===== src/rtl/imem_fetch_ctrl_if.sv =====
// Fetch-side bus: imem address/data, redirect request and the instruction stream to decode.
// The master modport is the fetch controller; the slave modport is the imem plus decode side.
interface imem_fetch_ctrl_if #(
    parameter int ADDR_WIDTH = 9,
    parameter int DATA_WIDTH = 32
);
    logic [ADDR_WIDTH-1:0] imem_addr;
    logic [DATA_WIDTH-1:0] imem_dout;
    logic                  redirect_valid;
    logic [31:0]           redirect_pc;
    logic                  instr_valid;
    logic [DATA_WIDTH-1:0] instr;
    logic [31:0]           instr_pc;
    logic                  instr_ready;

    modport master (
        output imem_addr,
        input  imem_dout,
        input  redirect_valid,
        input  redirect_pc,
        output instr_valid,
        output instr,
        output instr_pc,
        input  instr_ready
    );

    modport slave (
        input  imem_addr,
        output imem_dout,
        output redirect_valid,
        output redirect_pc,
        input  instr_valid,
        input  instr,
        input  instr_pc,
        output instr_ready
    );
endinterface


===== src/rtl/imem_fetch_ctrl.sv =====
// Fetch sequencer for a 1-cycle synchronous imem; issue-to-valid latency is 2 cycles.
// Backpressure: instr_ready low holds the head; issue stops once buffered + in-flight words reach 2.
module imem_fetch_ctrl #(
    parameter int          ADDR_WIDTH = 9,
    parameter int          DATA_WIDTH = 32,
    parameter logic [31:0] RESET_PC   = 32'h0
) (
    input  logic                clk,
    input  logic                rst,
    imem_fetch_ctrl_if.master   fif
);

    typedef struct packed {
        logic [DATA_WIDTH-1:0] instr;
        logic [31:0]           pc;
    } entry_t;

    logic [31:0]     fetch_pc_q,    fetch_pc_d;
    logic            inflight_q,    inflight_d;
    logic [31:0]     inflight_pc_q, inflight_pc_d;
    entry_t [1:0]    fifo_q,        fifo_d;
    logic            rd_ptr_q,      rd_ptr_d;
    logic            wr_ptr_q,      wr_ptr_d;
    logic [1:0]      count_q,       count_d;

    logic            pop;
    logic            push;
    logic            issue;
    logic [2:0]      occupancy;
    logic [31:0]     redirect_base;
    entry_t          head;

    always_comb begin
        fif.instr_valid = (count_q != 2'd0);
        pop             = fif.instr_valid & fif.instr_ready;
        push            = inflight_q & ~fif.redirect_valid;
        redirect_base   = fif.redirect_pc & ~32'd3;

        // Words already owed a slot (buffered + in flight) minus the one leaving now.
        occupancy = {1'b0, count_q} + {2'b00, inflight_q} - {2'b00, pop};
        issue     = (occupancy < 3'd2);

        head         = fifo_q[rd_ptr_q];
        fif.instr    = fif.instr_valid ? head.instr : '0;
        fif.instr_pc = fif.instr_valid ? head.pc    : '0;

        fif.imem_addr = fif.redirect_valid ? redirect_base[ADDR_WIDTH+1:2]
                                           : fetch_pc_q[ADDR_WIDTH+1:2];
    end

    always_comb begin
        fetch_pc_d    = fetch_pc_q;
        inflight_d    = inflight_q;
        inflight_pc_d = inflight_pc_q;
        fifo_d        = fifo_q;
        rd_ptr_d      = rd_ptr_q;
        wr_ptr_d      = wr_ptr_q;
        count_d       = count_q;

        if (fif.redirect_valid) begin
            // Flush everything; the response landing this cycle belongs to the old stream.
            count_d       = 2'd0;
            rd_ptr_d      = 1'b0;
            wr_ptr_d      = 1'b0;
            inflight_d    = 1'b1;
            inflight_pc_d = redirect_base;
            fetch_pc_d    = redirect_base + 32'd4;
        end else begin
            if (issue) begin
                inflight_d    = 1'b1;
                inflight_pc_d = fetch_pc_q;
                fetch_pc_d    = fetch_pc_q + 32'd4;
            end else begin
                inflight_d = 1'b0;
            end

            if (push) begin
                fifo_d[wr_ptr_q] = '{instr: fif.imem_dout, pc: inflight_pc_q};
                wr_ptr_d         = ~wr_ptr_q;
            end

            if (pop) begin
                rd_ptr_d = ~rd_ptr_q;
            end

            count_d = count_q + {1'b0, push} - {1'b0, pop};
        end
    end

    always_ff @(posedge clk or posedge rst) begin
        if (rst) begin
            fetch_pc_q    <= RESET_PC;
            inflight_q    <= 1'b0;
            inflight_pc_q <= '0;
            fifo_q        <= '0;
            rd_ptr_q      <= 1'b0;
            wr_ptr_q      <= 1'b0;
            count_q       <= 2'd0;
        end else begin
            fetch_pc_q    <= fetch_pc_d;
            inflight_q    <= inflight_d;
            inflight_pc_q <= inflight_pc_d;
            fifo_q        <= fifo_d;
            rd_ptr_q      <= rd_ptr_d;
            wr_ptr_q      <= wr_ptr_d;
            count_q       <= count_d;
        end
    end

endmodule


===== src/flat_wrapper.sv =====
// flat-port wrapper written by rule: the top's interface ports become plain ports
module imem_fetch_ctrl_flat 
#(
    parameter int          ADDR_WIDTH = 9,
    parameter int          DATA_WIDTH = 32,
    parameter logic [31:0] RESET_PC   = 32'h0
)
  (clk, rst, fif_imem_addr, fif_imem_dout, fif_redirect_valid, fif_redirect_pc, fif_instr_valid, fif_instr, fif_instr_pc, fif_instr_ready);
  imem_fetch_ctrl_if #(.ADDR_WIDTH(ADDR_WIDTH), .DATA_WIDTH(DATA_WIDTH)) fif_i ();
  input  logic clk;
  input  logic rst;
  output wire logic [$bits(fif_i.imem_addr)-1:0] fif_imem_addr;
  input wire logic [$bits(fif_i.imem_dout)-1:0] fif_imem_dout;
  input wire logic [$bits(fif_i.redirect_valid)-1:0] fif_redirect_valid;
  input wire logic [$bits(fif_i.redirect_pc)-1:0] fif_redirect_pc;
  output wire logic [$bits(fif_i.instr_valid)-1:0] fif_instr_valid;
  output wire logic [$bits(fif_i.instr)-1:0] fif_instr;
  output wire logic [$bits(fif_i.instr_pc)-1:0] fif_instr_pc;
  input wire logic [$bits(fif_i.instr_ready)-1:0] fif_instr_ready;
  assign fif_imem_addr = fif_i.imem_addr;
  assign fif_i.imem_dout = fif_imem_dout;
  assign fif_i.redirect_valid = fif_redirect_valid;
  assign fif_i.redirect_pc = fif_redirect_pc;
  assign fif_instr_valid = fif_i.instr_valid;
  assign fif_instr = fif_i.instr;
  assign fif_instr_pc = fif_i.instr_pc;
  assign fif_i.instr_ready = fif_instr_ready;
  imem_fetch_ctrl #(.ADDR_WIDTH(ADDR_WIDTH), .DATA_WIDTH(DATA_WIDTH), .RESET_PC(RESET_PC)) u_core (.clk(clk), .rst(rst), .fif(fif_i));
endmodule

===== config.mk =====
export PLATFORM = ihp-sg13g2
export DESIGN_NAME = imem_fetch_ctrl_flat
export DESIGN_NICKNAME = d
export VERILOG_FILES = /design/src/rtl/imem_fetch_ctrl_if.sv /design/src/rtl/imem_fetch_ctrl.sv /design/src/flat_wrapper.sv
export SDC_FILE = /design/constraint.sdc
export NUM_CORES = 1
export LEC_CHECK = 0
export CAP_MARGIN = 25
export CORE_UTILIZATION = 55
export CTS_CLUSTER_DIAMETER = 200
export DETAILED_ROUTE_END_ITERATION = 10
export DONT_BUFFER_PORTS = 1
export GPL_TIMING_DRIVEN = 1
export PLACE_DENSITY_LB_ADDON = 0.3
export RECOVER_POWER = 100
export SETUP_SLACK_MARGIN = 0.05
export SLEW_MARGIN = 20
export SYNTH_ARGS = -nofsm -noshare
export SYNTH_HDL_FRONTEND = slang
export SYNTH_SLANG_ARGS = --single-unit

===== constraint.sdc =====
create_clock -name clk -period 9.8 [get_ports clk]
set_input_delay 1.96 -clock clk [delete_from_list [all_inputs] [get_ports clk]]
set_output_delay 1.96 -clock clk [all_outputs]
set_load 0.05 [all_outputs]

===== ihp-sg13g2_excerpts/config.mk =====
# Some lines of ihp-sg13g2/config.mk
# A value set with ?= is a default, which the design's own settings replace.
export DONT_USE_CELLS += \
sg13g2_lgcp_1 \
sg13g2_sighold \
sg13g2_slgcp_1 \
sg13g2_dfrbp_2
export IO_PLACER_V ?= Metal2
export IO_PLACER_H ?= Metal3
export CORE_MARGIN ?= 17.5
export PLACE_DENSITY ?= 0.65
export MIN_ROUTING_LAYER    ?= Metal2
export MAX_ROUTING_LAYER    ?= Metal5

===== ihp-sg13g2_excerpts/tech.lef =====
# Some lines of ihp-sg13g2/lef/sg13g2_tech.lef
LAYER Metal2
  TYPE ROUTING ;
  DIRECTION VERTICAL ;
  PITCH 0.48 ;
  WIDTH 0.20 ;
END Metal2
LAYER Metal3
  TYPE ROUTING ;
  DIRECTION HORIZONTAL ;
  PITCH 0.42 ;
  WIDTH 0.20 ;
END Metal3
LAYER Metal4
  TYPE ROUTING ;
  DIRECTION VERTICAL ;
  PITCH 0.48 ;
  WIDTH 0.20 ;
END Metal4
LAYER Metal5
  TYPE ROUTING ;
  DIRECTION HORIZONTAL ;
  PITCH 0.42 ;
  WIDTH 0.20 ;
END Metal5
# Some lines of ihp-sg13g2/lef/sg13g2_stdcell.lef
SITE CoreSite
  CLASS CORE ;
  SIZE 0.48 BY 3.78 ;
END CoreSite

===== ihp-sg13g2_excerpts/setRC.tcl =====
# Some lines of ihp-sg13g2/setRC.tcl
# kohm/um and pF/um, for estimates until the routed wires are extracted.
set_layer_rc -layer Metal2 -resistance 2.53519E-03 -capacitance 1.69121E-04
set_layer_rc -layer Metal3 -resistance 1.54329E-03 -capacitance 1.82832E-04
set_layer_rc -layer Metal4 -resistance 6.31424E-04 -capacitance 1.66454E-04
set_layer_rc -layer Metal5 -resistance 6.84051E-04 -capacitance 8.57431E-05
set_wire_rc -signal -resistance 2.07259E-03 -capacitance 1.73072E-04
set_wire_rc -clock -resistance 2.48603E-03 -capacitance 1.44812E-04

===== ihp-sg13g2_excerpts/cells.lib =====
/* Parts of the Liberty data used for synthesis and timing (excerpt, values as in the source).
   Cells: for some kinds of gate, the type with the most total area after synthesis of the first
   run. Some cells of the worst setup path after layout of the first run are included. Some of that
   path's arcs have their delay table, in full. Further tables are examples, with their first few
   index points only. Everything else is left out. */
/* ihp-sg13g2/lib/sg13g2_stdcell_typ_1p20V_25C.lib */
library (sg13g2_stdcell_typ_1p20V_25C) {
  delay_model : table_lookup;
  capacitive_load_unit (1,pf);
  leakage_power_unit : "1pW";
  time_unit : "1ns";
  voltage_unit : "1V";
  nom_temperature : 25;
  nom_voltage : 1.2;
  operating_conditions (sg13g2_stdcell_typ_1p20V_25C) {
    process : 1;
    temperature : 25;
    voltage : 1.2;
  }
  lu_table_template (TIMING_DELAY_7x7ds1) {
    variable_1 : input_net_transition;
    variable_2 : total_output_net_capacitance;
  }
  power_lut_template (passive_POWER_7x1ds1) {
    variable_1 : input_transition_time;
  }
  cell (sg13g2_a21oi_1) {
    area : 9.072;
    cell_leakage_power : 114.477;
    pin (Y) {
      direction : "output";
      function : "!((A1*A2)+B1)";
    }
    pin (A1) {
      direction : "input";
      capacitance : 0.00301392;
    }
    pin (A2) {
      direction : "input";
      capacitance : 0.00304949;
    }
    pin (B1) {
      direction : "input";
      capacitance : 0.00287829;
    }
  }
  cell (sg13g2_buf_1) {
    area : 7.2576;
    cell_leakage_power : 110.317;
    pin (X) {
      direction : "output";
      function : "A";
    }
    pin (A) {
      direction : "input";
      capacitance : 0.00226339;
    }
  }
  cell (sg13g2_dfrbpq_1) {
    area : 48.9888;
    cell_leakage_power : 510.516;
    pin (Q) {
      direction : "output";
      function : "IQ";
    }
    pin (CLK) {
      direction : "input";
      capacitance : 0.00276968;
      internal_power () {
        rise_power (passive_POWER_7x1ds1) {
          index_1 ("0.0186, 0.0966");
          values ( \
            "0.0110468, 0.0106605" \
          );
        }
      }
    }
    pin (D) {
      direction : "input";
      capacitance : 0.00141962;
    }
    pin (RESET_B) {
      direction : "input";
      capacitance : 0.00508666;
    }
    ff (IQ,IQN) {
      clear : "RESET_B'";
      clocked_on : "CLK";
      next_state : "D";
    }
  }
  cell (sg13g2_inv_1) {
    area : 5.4432;
    pin (Y) {
      direction : "output";
      function : "!(A)";
      timing () {
        related_pin : "A";
        timing_sense : negative_unate;
        timing_type : combinational;
        cell_fall (TIMING_DELAY_7x7ds1) {
          index_1 ("0.0186, 0.0966, 0.174, 0.3294, 0.6408, 1.263, 2.5074");
          index_2 ("0.001, 0.0234, 0.039, 0.0648, 0.108, 0.18, 0.3");
          values ( \
            "0.0198838, 0.0721482, 0.106608, 0.163526, 0.258838, 0.417664, 0.68239", \
            "0.0396842, 0.11785, 0.155482, 0.21366, 0.309006, 0.467732, 0.732414", \
            "0.0504068, 0.151895, 0.196172, 0.259858, 0.357974, 0.517016, 0.781368", \
            "0.0639681, 0.20284, 0.259958, 0.33725, 0.447722, 0.613551, 0.87889", \
            "0.0825663, 0.278092, 0.355484, 0.457674, 0.59548, 0.788178, 1.07181", \
            "0.10692, 0.382434, 0.493138, 0.633677, 0.820791, 1.06594, 1.40599", \
            "0.138582, 0.518518, 0.678865, 0.883179, 1.1421, 1.4823, 1.92415" \
          );
        }
      }
    }
    pin (A) {
      direction : "input";
      capacitance : 0.00286745;
    }
  }
  cell (sg13g2_mux2_1) {
    area : 18.144;
    cell_leakage_power : 246.339;
    pin (X) {
      direction : "output";
      function : "(!S*A0)+(S*A1)";
    }
    pin (A0) {
      direction : "input";
      capacitance : 0.00278055;
    }
    pin (A1) {
      direction : "input";
      capacitance : 0.00288461;
    }
    pin (S) {
      direction : "input";
      capacitance : 0.00505031;
    }
  }
  cell (sg13g2_nand2_1) {
    area : 7.2576;
    cell_leakage_power : 81.2456;
    pin (Y) {
      direction : "output";
      function : "!(A*B)";
    }
    pin (A) {
      direction : "input";
      capacitance : 0.00288593;
    }
    pin (B) {
      direction : "input";
      capacitance : 0.00297812;
    }
  }
  cell (sg13g2_o21ai_1) {
    area : 9.072;
    pin (Y) {
      direction : "output";
      function : "!((A1+A2)*B1)";
      timing () {
        related_pin : "A1";
        timing_sense : negative_unate;
        timing_type : combinational;
        cell_rise (TIMING_DELAY_7x7ds1) {
          index_1 ("0.0186, 0.0966, 0.174, 0.3294, 0.6408, 1.263, 2.5074");
          index_2 ("0.001, 0.0234, 0.039, 0.0648, 0.108, 0.18, 0.3");
          values ( \
            "0.0668415, 0.223627, 0.330984, 0.508018, 0.804765, 1.29807, 2.12143", \
            "0.0953483, 0.256032, 0.363672, 0.540956, 0.837477, 1.33134, 2.15476", \
            "0.113884, 0.283765, 0.391799, 0.569293, 0.86581, 1.36012, 2.18272", \
            "0.14018, 0.334521, 0.447091, 0.626565, 0.923634, 1.41808, 2.24234", \
            "0.177062, 0.419033, 0.545726, 0.737104, 1.04045, 1.5361, 2.35958", \
            "0.230108, 0.545586, 0.69841, 0.92049, 1.25197, 1.76604, 2.59242", \
            "0.311662, 0.729801, 0.929623, 1.20332, 1.59581, 2.17108, 3.04503" \
          );
        }
      }
    }
    pin (A1) {
      direction : "input";
      capacitance : 0.00337155;
    }
    pin (A2) {
      direction : "input";
      capacitance : 0.0033406;
    }
    pin (B1) {
      direction : "input";
      capacitance : 0.00320963;
    }
  }
}

# After elaboration in Yosys (flattened, before gate mapping)
# Cells that the tools add are included.
# Widths: inputs -> output; s select.
# op_classes
order_cmp	4
reduce_logical	6
bitwise	5
n_addsub	6
mux	19
# ops
op	n
$mux 32	6
$mux 64	3
$bwmux 128	1
$add 32x3->32 const B	2
$demux 64 s1	1
$mux 9	1
$reduce_bool 2->1	4
$mux 1	6
$lt 1x2->1 const B	2
$add 2x1->3	1
$lt 3x2->1 const B	1
$not 1->1	3
$sub 3x1->3	1
$add 2x1->2	1
$and 1x1->1	2
$mux 2	1
$reduce_and 2->1	1
$sub 2x1->2	1
$ge 1x1->1 const B	1
$logic_and 1x1->1	1
# word_totals
ff_bits	197
elab_cells	50
output_inout_bits	74
inputBits	68

# Logic depth before layout (Yosys ltp)
# Gate-level depths: netlist of the first run.
# logic_depth
word_depth	6
depth_mapped	10
mapped_depth_nobuf	6

# Least setup slack after synthesis of the first run
# OpenSTA, ideal clock, no wires.
# synth_path
kind	input to output
startpoint	in fif_redirect_valid
endpoint	out fif_imem_addr[1]
arrival_ns	2.830
path_stages	7
t_required_ns	7.840
path_buffers	6
setup_slack_ns	5.010
path_cell_list	buf_16 -> buf_16 -> buf_16 -> buf_2 -> buf_1 -> mux2_1 -> buf_1
# synth_via
elab_chain_len	1
# synth_lines
item	line	rtl
start: declaration	flat_wrapper.sv:14	input wire logic [$bits(fif_i.redirect_valid)-1:0] fif_redirect_valid;
$mux 9	imem_fetch_ctrl.sv:47	fif.imem_addr = fif.redirect_valid ? redirect_base[ADDR_WIDTH+1:2]
end: declaration	flat_wrapper.sv:12	output wire logic [$bits(fif_i.imem_addr)-1:0] fif_imem_addr;
# No other way between the ends.

# Final worst setup path of the first run
# layout_path
startpoint	in fif_redirect_valid
endpoint	out fif_imem_addr[2]
# The elaborated chain is that of the path after synthesis.

# Use of the excerpt's cells after synthesis of the first run
# synth_cells_by_type
cell	n	area_um2
dfrbpq_1	189	9258.9
mux2_1	155	2812.3
a21oi_1	86	780.2
nand2_1	104	754.8
buf_1	62	450.0
o21ai_1	45	408.2
inv_1	21	114.3
other types (23)	253	2774.1
all cells	915	17352.8

# Cell delays on the worst setup path of the routed design of the first run
# With extracted wires. A load is pins plus wire; the timer also models wire resistance, so a delay can differ from the table's value at that load.
# layout_launch
kind	input to output
port_arrival_ns	1.9600
# layout_path_arcs
cell	pins	edge_in_out	input_wire_delay_ns	in_slew_ns	fanout	load_pF	cell_delay_ns	out_arrival_ns
inv_1	A to Y	rise to fall	0.0115	0.0230	2	0.0075	0.0365	2.0080
o21ai_1	A1 to Y	fall to rise	0.0000	0.0291	2	0.0601	0.4787	2.4867
# layout_path_end
arrival_ns	2.4885
t_required_ns	7.8400
setup_slack_ns	5.3515

==> results of run 1 <==
where the power goes:
group          internal (mW)  switching, mW
registers               1.39         0.0974
logic                  0.214          0.326
clock network          0.485          0.231
total                   2.09          0.655
stage by stage:
stage	instance area (um2)	worst slack (ns)	util (%)
after floorplan	17400	4.43	-
after global placement	17300	5.31	56.2
after detailed placement	17300	5.29	56.2
after CTS	18800	5.29	61.1
after global routing	18800	5.22	61.1
final	18800	5.35	61.1
cells in the mapped netlist, types with 2 or more instances:
cell type / count / area, um2
xor2_1: 24 / 348
buf_2: 13 / 118
nand3_1: 17 / 154
a21o_1: 3 / 38.1
nand2b_1: 65 / 590
o21ai_1: 45 / 408
or3_1: 3 / 38.1
xnor2_1: 19 / 276
dfrbpq_1: 189 / 9260
mux2_1: 155 / 2810
a21oi_1: 86 / 780
nor2b_1: 5 / 45.4
nand4_1: 8 / 87.1
and3_1: 4 / 50.8
nor3_1: 16 / 145
and2_1: 23 / 209
nor2_1: 13 / 94.3
a221oi_1: 3 / 43.5
buf_16: 3 / 136
nor4_1: 17 / 185
or2_1: 2 / 18.1
inv_1: 21 / 114
buf_4: 6 / 87.1
and4_1: 3 / 43.5
a22oi_1: 3 / 32.5
nand2_1: 104 / 755
buf_1: 62 / 450
how the worst max path moves through the flow:
stage,startpoint,end,cells past startpoint
CTS,fif_redirect_valid,fif_imem_addr[2],2
global placement,fif_redirect_valid,fif_imem_addr[2],2
finish,fif_redirect_valid,fif_imem_addr[2],2
detailed placement,fif_redirect_valid,fif_imem_addr[2],2
global route,fif_redirect_valid,fif_imem_addr[2],2
floorplan,rst,u_core.count_q[0],1
placed cells by master (no fill, tap or decap), types with 17 or more instances in the layout:
cell and count:
nand2_1 104, inv_1 24, o21ai_1 45, mux2_1 155, a21oi_1 86, nand3_1 17
nor4_1 17, nand2b_1 65, and2_1 23, dfrbpq_1 189, buf_8 33, xnor2_1 19
xor2_1 24, buf_1 100
state kept, by name, summed over array words and instances, names as in the netlist:
name and cells:
u_core.wr_ptr_q 1, u_core.fifo_q 124, u_core.inflight_pc_q 30, u_core.rd_ptr_q 1, u_core.fetch_pc_q 30, u_core.inflight_q 1
u_core.count_q 2
cell families (layout without fill, tap and decap cells):
group	Yosys count	in the layout
flops	189	189
other cells	1	2
simple gates	282	282
mux	155	155
xor+xnor	43	43
buf+inv	105	173
compound gates	140	140
layout make-up:
type	instances	share of cell area, %
inverter	21	0.608
timing repair buffer	100	3.86
tie	2	0.0771
clock buffer	49	7.99
clock inverter	3	0.0868
sequential	189	49.2
multi-input combinational	620	38.2
per-layer routing:
layer / wire (um) / track usage, % / part of all wire [%] / vias to the layer above
Metal1: - / - / - / 3391
Metal4: 358 / 0 / 1.2 / 0
Metal3: 14400 / 15.4 / 48 / 62
Metal5: 0 / 0 / 0 / -
Metal2: 15000 / 20.8 / 50 / 2918
==> results.sh, run 1 <==
export IMPL_leakagePower_nw=882
export IMPL_wirelength_um=29800
export IMPL_synth_area_mux_share_pct=16.2
export IMPL_fin_crit_sh_pct=45.4
export IMPL_ff2ff_path_depth=9
export IMPL_clock_sinks=189
export IMPL_antenna_cells=0
export IMPL_postCtsHoldBufs=0
export IMPL_irDropWorstVdd_uv=1710
export IMPL_die_x_um=213
export IMPL_multi_input_area_mm2=0.00718
export IMPL_n_fill_cell=1491
export IMPL_htreeDepth=5
export IMPL_slowest_delay_ns=0.48
export IMPL_required_ns=7.84
export IMPL_synth_compound_area_share_pct=7.51
export IMPL_worst_setup_path_type="primary input to primary output"
export IMPL_p_per_area_mw_per_mm2=146
export IMPL_place_congestion=0.493
export IMPL_fanout_violations=1
export IMPL_cp_max_fo=80
export IMPL_hold_depth=2
export IMPL_numCtsBuffers=49
export IMPL_clock_tree_buffer_depth=3
export IMPL_rrSetupSlack_ns=7.72
export IMPL_syn_avg_cell_area_um2=19.0
export IMPL_crit_path_start_kind="primary input"
export IMPL_antenna_found_initial=0
export IMPL_dp_cells=932
export IMPL_worstHoldStart="u_core.fifo_q[66]"
export IMPL_path_delay_family="compound AO/OA/AOI/OAI gates"
export IMPL_grt_max_degree=81
export IMPL_drcViolationCount=0
export IMPL_status="finished with violations"
export IMPL_first_iter_violations=284
export IMPL_rsz0062_at_grt="false"
export IMPL_fin_crit_ns=4.45
export IMPL_synth_xor_area_share_pct=3.60
export IMPL_syn_inst=915
export IMPL_num_rows=46
export IMPL_cts_root_buf="buf_8"
export IMPL_post_cts_resized=0
export IMPL_ys_warn_count=1
export IMPL_clk_pin_slew_ns=0.03
export IMPL_antenna_left=0
export IMPL_core_mm2=0.0308
export IMPL_viasPerCell=6.47
export IMPL_finalHoldViolations=0
export IMPL_r2r_start="u_core.fetch_pc_q[5]"
export IMPL_die_h_um=213
export IMPL_grt_overflow=0
export IMPL_post_cts_setup_buffers=0
export IMPL_dieArea_mm2=0.0452
export IMPL_cp_cell_sequence="inv_1 -> o21ai_1"
export IMPL_synth_comb_area_leader="multiplexers"
export IMPL_tightest_slew_ns=0.605
export IMPL_dr_pass1_iters=4
export IMPL_nets=1051
export IMPL_synth_seq_area_share_pct=53.4
export IMPL_fmax_ghz=0.225
export IMPL_min_path_type="register to register"
export IMPL_maxSlewHeadroom_pct=75.9
export IMPL_power_total_mw=2.75
export IMPL_yosys_area_share_simple_pct=14.1
export IMPL_tap_cells=0
export IMPL_area_delta_synth_final_pct=8.43
export IMPL_hold_ws_ns=0.283
export IMPL_wl_per_cell_um=30.3
export IMPL_cp_buffers_inverters=1
export IMPL_r2r_end="u_core.fetch_pc_q[29]"
export IMPL_critPathSlowestCell="o21ai_1"
export IMPL_vias=6371
export IMPL_first_global_vias=6836
export IMPL_start_util_pct=56.3
export IMPL_cts_tree="built"
export IMPL_ios=142
export IMPL_drv_cap=0
export IMPL_setup_viol=0
export IMPL_clock_latency_ns=0.37
export IMPL_critPathCaptureType="primary output"
export IMPL_fin_cells=984
export IMPL_ys_ff_latch=189
export IMPL_hpwlAfterDp_um=22700
export IMPL_drive_above_1_share_pct=4.98
export IMPL_grt_pass1_wl_um=47000
export IMPL_synth_cell_types=30
export IMPL_worstPathArrival_ns=2.49
export IMPL_grtUsageTotal_pct=8.92
export IMPL_ff_latch_area_mm2=0.00926
export IMPL_hold_end="u_core.fifo_q[66]"
export IMPL_clock_skew_ns=0.00949
export IMPL_violations="max-fanout violations"
export IMPL_slew_violations=0
export IMPL_port_buffers=0
export IMPL_synth_area_mm2=0.0174
export IMPL_synth_ff_type="dfrbpq_1"
export IMPL_fin_tns_setup_ns=0
Power figures use the tool's default switching activity.
==> run 2: changes to the inputs <==
--- a/config.mk
+++ b/config.mk
@@ -5,6 +5,7 @@
 export SDC_FILE = /design/constraint.sdc
 export NUM_CORES = 1
 export LEC_CHECK = 0
+export ABC_AREA = 1
 export CAP_MARGIN = 25
 export CORE_UTILIZATION = 55
 export CTS_CLUSTER_DIAMETER = 200
==> constraint.sdc (replaced) <==
create_clock -name clk -period 4.08 [get_ports clk]
set_input_delay 0.816 -clock clk [delete_from_list [all_inputs] [get_ports clk]]
set_output_delay 0.816 -clock clk [all_outputs]
set_load 0.05 [all_outputs]
==> run 2 against run 1 <==
Effect of this change: the flow still finishes with violations (max-fanout violations); sequential share of layout area rose by 1.4 points; register-to-register slack got worse by 6.6 ns; synthesized area fell by 4.3%; global-route usage rose by 0.20 points; combinational power rose by 52%; clock power rose by 140%; largest power group unchanged; highest routed layer unchanged.
==> results.sh, run 2 <==
export IMPL_status="finished with violations"
export IMPL_violations="max-fanout violations"
export IMPL_antenna_found_initial=0
export IMPL_drive_above_1_share_pct=4.27
export IMPL_first_iter_violations=361
export IMPL_worst_setup_path_type="primary input to register"
export IMPL_irDropWorstVdd_uv=3870
export IMPL_final_util_pct=62.0
export IMPL_cp_max_fo=44
export IMPL_synth_cell_types=24
export IMPL_rsz0062_at_grt="false"
export IMPL_dieArea_mm2=0.0436
export IMPL_num_rows=45
export IMPL_drv_cap=0
export IMPL_regMostFlops="u_core.fifo_q"
export IMPL_viasPerCell=5.99
export IMPL_grt_overflow=0
export IMPL_critPathCaptureType="register"
export IMPL_fin_crit_ns=3.30
export IMPL_cts_tree="built"
export IMPL_post_cts_resized=0
export IMPL_post_cts_setup_buffers=0
export IMPL_wl_per_cell_um=24.5
export IMPL_die_h_um=209
export IMPL_syn_avg_cell_area_um2=15.1
export IMPL_grtUsageTotal_pct=9.11
export IMPL_final_common_cell="o21ai_1"
export IMPL_clock_sinks=189
export IMPL_drcViolationCount=0
export IMPL_clock_tree_buffer_depth=3
export IMPL_maxSlewHeadroom_pct=77.3
export IMPL_r2r_start="u_core.fetch_pc_q[2]"
export IMPL_tightest_slew_ns=0.570
export IMPL_synth_most_common_cell="o21ai_1"
export IMPL_preCtsSetupSlack_ns=0.808
export IMPL_htreeDepth=5
export IMPL_syn_inst=1101
export IMPL_antenna_cells=0
export IMPL_clk_pin_slew_ns=0.03
export IMPL_synth_top_area_cell="dfrbpq_1"
export IMPL_grt_max_degree=45
export IMPL_mostFrequentLayoutCells="o21ai_1 (234), nand2_1 (199), dfrbpq_1 (189)"
export IMPL_min_path_type="register to register"
export IMPL_busiest_layer="Metal2"
export IMPL_worstPathArrival_ns=3.55
export IMPL_start_util_pct=56.3
export IMPL_synth_area_mm2=0.0166
export IMPL_finalHoldViolations=0
export IMPL_grt_util_metal4_pct=0
export IMPL_nets=1262
export IMPL_fmax_ghz=0.303
export IMPL_synth_seq_area_share_pct=55.8
export IMPL_synth_top_cell_area_share_pct=55.8
export IMPL_tap_cells=0
export IMPL_numCtsBuffers=49
export IMPL_grt_use_metal2_pct=21.7
export IMPL_slew_violations=0
export IMPL_hpwlAfterDp_um=22700
export IMPL_core_mm2=0.0295
export IMPL_antenna_left=0
export IMPL_fanout_violations=1
export IMPL_dr_pass1_iters=5
export IMPL_synthTopCellsByCount="o21ai_1 (234), nand2_1 (196), dfrbpq_1 (189)"
export IMPL_clock_latency_ns=0.37
export IMPL_largest_reg_flops=124
export IMPL_wirelength_um=29300
export IMPL_ios=142
export IMPL_synth_ff_type="dfrbpq_1"
export IMPL_ys_ff_latch=189
export IMPL_fin_crit_sh_pct=80.9
export IMPL_worst_slack_ns=0.777
export IMPL_grt_pass1_wl_um=46200
export IMPL_hold_ws_ns=0.286
export IMPL_clock_skew_ns=0.00314
export IMPL_required_ns=4.33
export IMPL_leakagePower_nw=807
export IMPL_postCtsHoldBufs=0
export IMPL_grt_use_metal3_pct=15.4
export IMPL_ys_warn_count=1
export IMPL_worstHoldStart="u_core.inflight_pc_q[21]"
export IMPL_area_delta_synth_final_pct=10.2
export IMPL_crit_path_start_kind="primary input"
export IMPL_first_global_vias=7324
export IMPL_fin_tns_setup_ns=0
export IMPL_vias=7155
export IMPL_p_per_area_mw_per_mm2=318
export IMPL_place_congestion=0.557
export IMPL_setup_viol=0
export IMPL_synth_area_top_cells="dfrbpq_1 (56%), o21ai_1 (13%), nand2_1 (8.6%), inv_1 (5.7%), a21oi_1 (4.9%)"
export IMPL_cts_root_buf="buf_8"
export IMPL_die_x_um=209
export IMPL_startpoint="fif_redirect_valid"
export IMPL_port_buffers=0
export IMPL_top_regs="u_core.fifo_q x124, u_core.fetch_pc_q x30, u_core.inflight_pc_q x30"
run 2: cell types whose count changed after synthesis, moves of 32 or more:
cell      delta
o21ai_1    +189
inv_1      +153
mux2_1     -153
nand2_1     +92
nand2b_1    -32
run 2: routing by layer:
| layer | vias to the layer above | wire [um] |
|---|---|---|
| Metal4 | 0 | 647 |
| Metal5 | - | 0 |
| Metal2 | 3209 | 14900 |
| Metal3 | 105 | 13700 |
| Metal1 | 3841 | - |
run 2: worst paths after layout:
| check | endpoint | slack (ns) | cells past startpoint |
|---|---|---|---|
| max | u_core.fetch_pc_q[30] | 0.78 | 15 |
| min | u_core.inflight_pc_q[21] | 0.29 | 2 |
| max reg2reg | u_core.fetch_pc_q[30] | 1.10 | 14 |
| min reg2reg | u_core.inflight_pc_q[21] | 0.29 | 2 |
| max in group asynchronous | u_core.fifo_q[49] | 2.43 | 5 |
| min in group asynchronous | u_core.fetch_pc_q[14] | 0.90 | 2 |
run 2: worst max-delay path, cell delays in order:
cell and delay [ns]:
inv_1 0.07, nand2_1 0.06, nand2_1 0.25, nand3_1 0.22, nor3_1 0.23, nand4_1 0.33, nor3_1 0.30, nand4_1 0.27
nor3_1 0.21, nand4_1 0.28, nor3_2 0.20, nand4_1 0.15, nand2_1 0.06, nand2_1 0.07, nand2_1 0.04
run 2: cells by family (layout without fill, tap and decap cells):
group                  count (synthesis)  in the layout  synth area share (%)
multiplexers                           2              2                 0.219
XOR/XNOR                              14             14                  1.22
AO/OA/AOI/OAI                        326            326                  17.9
other                                  1              2                0.0437
buffers and inverters                255            348                  9.79
AND/OR/NAND/NOR                      314            314                  15.1
flip-flops                           189            189                  55.8
run 2: stage by stage:
| step | area, um2 | instances | total power [mW] |
|---|---|---|---|
| final | 18300 | 1195 | 5.81 |
| after detailed placement | 16800 | 1143 | 4.10 |
| after CTS | 18300 | 1195 | 5.85 |
| after floorplan | 16600 | 1102 | 3.92 |
| after global routing | 18300 | 1195 | 6.05 |
| after global placement | 16800 | 1143 | 4.07 |
run 2: layout make-up:
type | instances | area, um2
inverters | 175 | 953
multi-input cells | 656 | 5660
flip-flops and latches | 189 | 9260
clock buffers | 49 | 1500
repair buffers | 121 | 878
clock inverters | 3 | 16.3
tie cells | 2 | 14.5
fillers | 1520 | 11200
run 2: power by group:
part | total (mW) | internal, mW | switching, mW
clock | 1.73 | 1.16 | 0.563
sequential | 3.26 | 3.11 | 0.152
combinational | 0.823 | 0.225 | 0.598
